$ cat src/rtl/apb4_slave_mem.sv
// APB4 completer: byte-strobed word memory with fixed wait states, PSLVERR on
// illegal accesses, a saturating error counter and a sticky protocol-violation flag.
module apb4_slave_mem #(
  parameter int unsigned addr_width  = 32,
  parameter int unsigned data_width  = 32,
  parameter int unsigned mem_depth   = 64,
  parameter int unsigned wait_cycles = 2
) (
  input  logic                    PCLK,
  input  logic                    PRESETn,
  input  logic                    PSEL,
  input  logic                    PENABLE,
  input  logic                    PWRITE,
  input  logic [addr_width-1:0]   PADDR,
  input  logic [data_width-1:0]   PWDATA,
  input  logic [data_width/8-1:0] PSTRB,
  output logic [data_width-1:0]   PRDATA,
  output logic                    PREADY,
  output logic                    PSLVERR,
  output logic [1:0]              ps,
  output logic [15:0]             err_count,
  output logic                    proto_err
);

  localparam int unsigned strb_w = data_width / 8;
  localparam int unsigned off_w  = $clog2(strb_w);
  localparam int unsigned idx_w  = $clog2(mem_depth);
  localparam logic [addr_width-1:0] off_mask = addr_width'(strb_w - 1);
  localparam logic [addr_width-1:0] depth_a  = addr_width'(mem_depth);

  typedef enum logic [1:0] {
    S_IDLE   = 2'd0,
    S_SETUP  = 2'd1,
    S_ACCESS = 2'd2
  } state_e;

  typedef struct packed {
    logic [addr_width-1:0] addr;
    logic                  wr;
    logic [data_width-1:0] wdata;
    logic [strb_w-1:0]     strb;
  } req_t;

  state_e                state_q, state_d;
  logic [3:0]            wcnt_q, wcnt_d;
  req_t                  cap_q, bus_req;
  logic [data_width-1:0] mem [mem_depth];
  logic [data_width-1:0] wmask;
  logic [addr_width-1:0] word_addr;
  logic [idx_w-1:0]      idx;
  logic                  in_xfer, acc, ready, addr_err, viol, cap_en, wr_en;

  assign bus_req = '{addr: PADDR, wr: PWRITE, wdata: PWDATA, strb: PSTRB};

  // Bus phase as seen on the wires this cycle
  always_comb begin
    if (!PSEL)         ps = 2'd0;
    else if (!PENABLE) ps = 2'd1;
    else               ps = 2'd2;
  end

  // Address decode: out-of-range word, misaligned byte offset, or strobes on a read
  assign word_addr = PADDR >> off_w;
  assign idx       = idx_w'(word_addr);
  assign addr_err  = (word_addr >= depth_a) || ((PADDR & off_mask) != '0)
                     || (!PWRITE && (PSTRB != '0));

  for (genvar b = 0; b < strb_w; b++) begin : g_wmask
    assign wmask[b*8 +: 8] = {8{PSTRB[b]}};
  end

  // Registered SETUP means the SETUP cycle was sampled, so the very next bus cycle is
  // the first ACCESS cycle; wcnt counts the remaining wait states from there.
  assign in_xfer = (state_q != S_IDLE);
  assign acc     = in_xfer && PSEL && PENABLE;
  assign ready   = acc && (wcnt_q == 4'd0);
  assign viol    = in_xfer ? (!(PSEL && PENABLE) || (bus_req != cap_q))
                           : PENABLE;

  assign PREADY  = ready;
  assign PSLVERR = ready && addr_err;
  assign PRDATA  = (ready && !addr_err && !PWRITE) ? mem[idx] : '0;

  always_comb begin
    state_d = state_q;
    wcnt_d  = wcnt_q;
    cap_en  = 1'b0;
    wr_en   = 1'b0;
    if (viol) begin
      state_d = S_IDLE;
    end else begin
      case (state_q)
        S_IDLE: begin
          if (PSEL && !PENABLE) begin
            state_d = S_SETUP;
            wcnt_d  = 4'(wait_cycles);
            cap_en  = 1'b1;
          end
        end
        S_SETUP, S_ACCESS: begin
          if (ready) begin
            state_d = S_IDLE;
            wr_en   = PWRITE && !addr_err;
          end else begin
            state_d = S_ACCESS;
            wcnt_d  = wcnt_q - 4'd1;
          end
        end
        default: state_d = S_IDLE;
      endcase
    end
  end

  always_ff @(posedge PCLK or negedge PRESETn) begin
    if (!PRESETn) begin
      state_q <= S_IDLE;
      wcnt_q  <= '0;
    end else begin
      state_q <= state_d;
      wcnt_q  <= wcnt_d;
    end
  end

  // Captured request, memory and status counters
  always_ff @(posedge PCLK or negedge PRESETn) begin
    if (!PRESETn) begin
      cap_q     <= '0;
      mem       <= '{default: '0};
      err_count <= '0;
      proto_err <= 1'b0;
    end else begin
      if (cap_en) cap_q <= bus_req;
      if (wr_en) mem[idx] <= (mem[idx] & ~wmask) | (PWDATA & wmask);
      if (PSLVERR && (err_count != 16'hFFFF)) err_count <= err_count + 16'd1;
      if (viol) proto_err <= 1'b1;
    end
  end

endmodule

$ cat config.mk
export PLATFORM = asap7
export DESIGN_NAME = apb4_slave_mem
export DESIGN_NICKNAME = d
export VERILOG_FILES = /design/src/rtl/apb4_slave_mem.sv
export SDC_FILE = /design/constraint.sdc
export NUM_CORES = 2
export LEC_CHECK = 0
export BUFFER_PORTS_ARGS = -buffer_cell BUFx3_ASAP7_75t_R
export CAP_MARGIN = 5
export CELL_PAD_IN_SITES_DETAIL_PLACEMENT = 1
export CELL_PAD_IN_SITES_GLOBAL_PLACEMENT = 1
export CORE_MARGIN = 3
export CORE_UTILIZATION = 49
export CORNER = TC
export CTS_BUF_LIST = BUFx4_ASAP7_75t_R
export CTS_CLUSTER_DIAMETER = 15
export DETAILED_ROUTE_END_ITERATION = 8
export PLACE_DENSITY_LB_ADDON = 0.1
export SKIP_CTS_REPAIR_TIMING = 1
export SYNTH_ARGS = -nofsm -noshare
export SYNTH_HDL_FRONTEND = slang
export SYNTH_SLANG_ARGS = --single-unit
export TNS_END_PERCENT = 20
$ cat constraint.sdc
# times in ps, capacitances in fF
create_clock -name PCLK -period 450 [get_ports PCLK]
set_input_delay 45 -clock PCLK [delete_from_list [all_inputs] [get_ports PCLK]]
set_output_delay 45 -clock PCLK [all_outputs]
set_load 2 [all_outputs]
==> run_results.csv <==
group,metric,value,unit
clocking,cts_made_buffers,385,
routing,totalWireLength,62700,um
routing,dr_wl_m4,10900,um
floorplanning,die_w,63.4,um
critical_path,cp_cell_sequence,"BUFx3 -> NOR2x1 -> OR5x1 -> OR4x1 -> OR4x1 -> OR3x2 -> BUFx6f -> BUFx12f -> BUFx6f -> BUFx16f -> OR3x1 -> BUFx6f -> BUFx6f -> NAND2x1 -> OA21x2",
synth,seq_area_frac_synth,50.3,%
placed_design,globalplace.congestion,0.651,
power,p_leak,1810,nW
global_routing,grt_pass1_wl,80400,um
synth,synthTopCellsByArea,"DFFASRHQNx1 50%, OA21x2 8.6%, NAND2x1 7.6%, AND2x2 3.6%, AO21x1 3.6%",
synth,synth_cells,10200,
job,maxCapViolations,0,
clocking,h-tree-depth,5,
routing,wire_per_inst,4.27,um
sta,final.setup_skew,20.4,ps
worst_hold_path,min_path_type,"in2reg",
floorplanning,ioPinCount,126,
sta,post-route-period-util,124,%
critical_path,cp_top_family,"simple AND/OR/NAND/NOR gates",
floorplanning,start_util,49.4,%
routing,dr.max_layer_used,"M7",
clocking,cts.clk_slew.worst_paths,22,ps
layout,drive_above_1_share,41.2,%
sta,slew-limit-headroom,-24.2,%
clocking,cts_buffer_depth,4,
critical_path,crit_required,600,ps
layout,antenna_cells,0,
synth,yosysMostFrequentCell,"DFFASRHQNx1",
routing,vias,132000,
floorplanning,dieArea,4020,sq um
synth,ys_async_sr_fraction,100,%
placed_design,dp_hpwl,42600,um
placed_design,port_buffers,125,
floorplanning,die-height,63.4,um
sta,setup_violations,2081,
routing,drtPass1Iterations,6,
synth,syn_area_per_cell,0.159,sq um
routing,routed-wl-m3,30600,um
critical_path,end_kind,"flop",
routing,antenna_left,0,
global_routing,track_usage,16.8,%
sta,rsz0062_at_grt,"true",
outcome,status,"complete, but fails checks",
layout,fin_util,59.3,%
critical_path,crit_top_cell,"BUFx6f",
critical_path,worst_path_max_delay_cell,"DFFASRHQNx1",
sta,drv_slew,155,
outcome,violations,"slew limit, setup timing",
layout,final_nets,13900,
sta,tightestPinTransition,398,ps
power,vdd_drop_max,2.18,mV
synth,yosys_most_used_dff,"DFFASRHQNx1",
sta,finalCriticalPeriod,558,ps
critical_path,crit_buf_inv,7,
critical_path,arrival,708,ps
clocking,cts_sinks,2140,
sta,hold_violations,0,
synth,synthTopCellsByCount,"2,140 x DFFASRHQNx1, 1,404 x NAND2x1, 1,366 x OA21x2",
clocking,root_buffer,"BUFx4",
routing,m2_length,17800,um
floorplanning,rows,211,
routing,drcViolationCount,0,
layout,area_growth,20.1,%
synth,synth_cell_types,51,
synth,synth.top_cell.area_share,50.3,%
critical_path,crit_path_max_fanout,28,
sta,setup_ws,-108,ps
critical_path,start_kind,"flop",
synth,ys_warn_count,1,
clocking,clock_latency,172,ps
sta,fmax,1790,MHz
global_routing,first_global_vias,109000,
critical_path,crit_type,"reg2reg",
global_routing,grt_start_max_net_pins,147,
placed_design,postPlaceCellArea,1810,sq um
floorplanning,coreArea,3270,sq um
layout,fill_cells,22100,
routing,first_iter_violations,3244,
routing,drt-vias-per-instance,8.95,
layout,finish.instance_area,1940,sq um
power,p_per_area,5890,nW/um^2
critical_path,max_stage_delay,63,ps
synth,yosysTopAreaCell,"DFFASRHQNx1",
synth,ys_ff_latch,2140,
synth,synth_area,1610,sq um
clocking,cts_tree,"done",
global_routing,grt_overflow_total,0,
[worst paths after layout]
check	depth (start not counted)	start	slack, ps	end
setup reg to reg	15	cap_q[3]	-108	mem[405]
setup / recovery	15	cap_q[3]	-108	mem[405]
min in group asynchronous	7	PRESETn	34	mem[1601]
hold / removal	9	PWDATA[15]	19	cap_q[19]
max in group asynchronous	8	PRESETn	203	mem[1831]
hold reg to reg	1	proto_err	59	proto_err
[registers in the layout, summed over array words and instances, names as in the netlist]
register	cells
state_q	2
cap_q	69
proto_err	1
err_count	16
mem	2048
wcnt_q	4
[tightest hold or removal path: cells and delay by family]
family | cells | cell delay [ps]
AO/OA/AOI/OAI | 1 | 20
buffers and inverters | 8 | 141
[cells in the final DEF (no fill, tap or decap), drive strengths merged, types with 11 or more instances in the layout]
| cell type | instances |
|---|---|
| AND5 | 16 |
| OR3 | 246 |
| OR2 | 71 |
| AND4 | 92 |
| OAI22 | 257 |
| OA31 | 20 |
| TIEHI | 2140 |
| OAI21 | 113 |
| NAND2 | 1408 |
| AOI21 | 458 |
| AO32 | 27 |
| DFFASRHQN | 2140 |
| AO221 | 40 |
| OA22 | 377 |
| NOR2 | 346 |
| AO21 | 664 |
| OA21 | 1366 |
| OR4 | 161 |
| XOR2 | 57 |
| AND3 | 88 |
| INV | 258 |
| OA211 | 148 |
| NAND3 | 11 |
| AO31 | 35 |
| AOI22 | 18 |
| BUF | 2726 |
| AND2 | 673 |
| OA222 | 43 |
[kinds of logic after synthesis]
family	Yosys count	share of synthesized area, %
other	1	0.00271
buffers and inverters	1238	6.15
xor gates and xnor gates	67	0.667
DFF	2140	50.3
AOI/OAI and AO/OA	3607	25.6
and+or+nand+nor	3122	17.3
[stage by stage]
stage	hold WS [ps]	setup slack, ps	power (mW)	std cells	setup TNS (ps)
3_3_place_gp	54.4	-128	6.79	13400	-117573
2_1_floorplan	23.8	7.58	6.04	12300	0
6_report	19.5	-108	11.4	14700	-127220
5_1_grt	-0.808	-120	11.6	14700	-129623
3_5_place_dp	53.5	-131	6.80	13400	-122479
4_1_cts	-140	-142	11.2	14100	-69084
[power breakdown]
group | internal [mW] | total (mW) | switching, mW | leakage (nW)
combinational | 0.747 | 2.00 | 1.25 | 1300
sequential | 4.82 | 4.85 | 0.0318 | 440
clock | 2.32 | 4.57 | 2.24 | 74.3
[per-layer routing]
metal	vias to the layer above	global-route usage, %
M1	40400	-
M2	76100	36.5
M3	13400	34.3
M4	1631	6.63
M5	59	5.08
M6	16	0.00759
M7	-	0.0940
[final cells by class]
cell class	instances	area (sq um)	share of cell area, %
clock inverter	83	5.44	0.281
clock buffer	581	59.3	3.06
timing repair buffer	2145	231	11.9
inverter	176	8.00	0.413
tie	2140	93.6	4.83
sequential	2140	811	41.9
tap	635	18.5	0.955
multi-input combinational	6796	710	36.7
(Power assumes the default switching activity.)
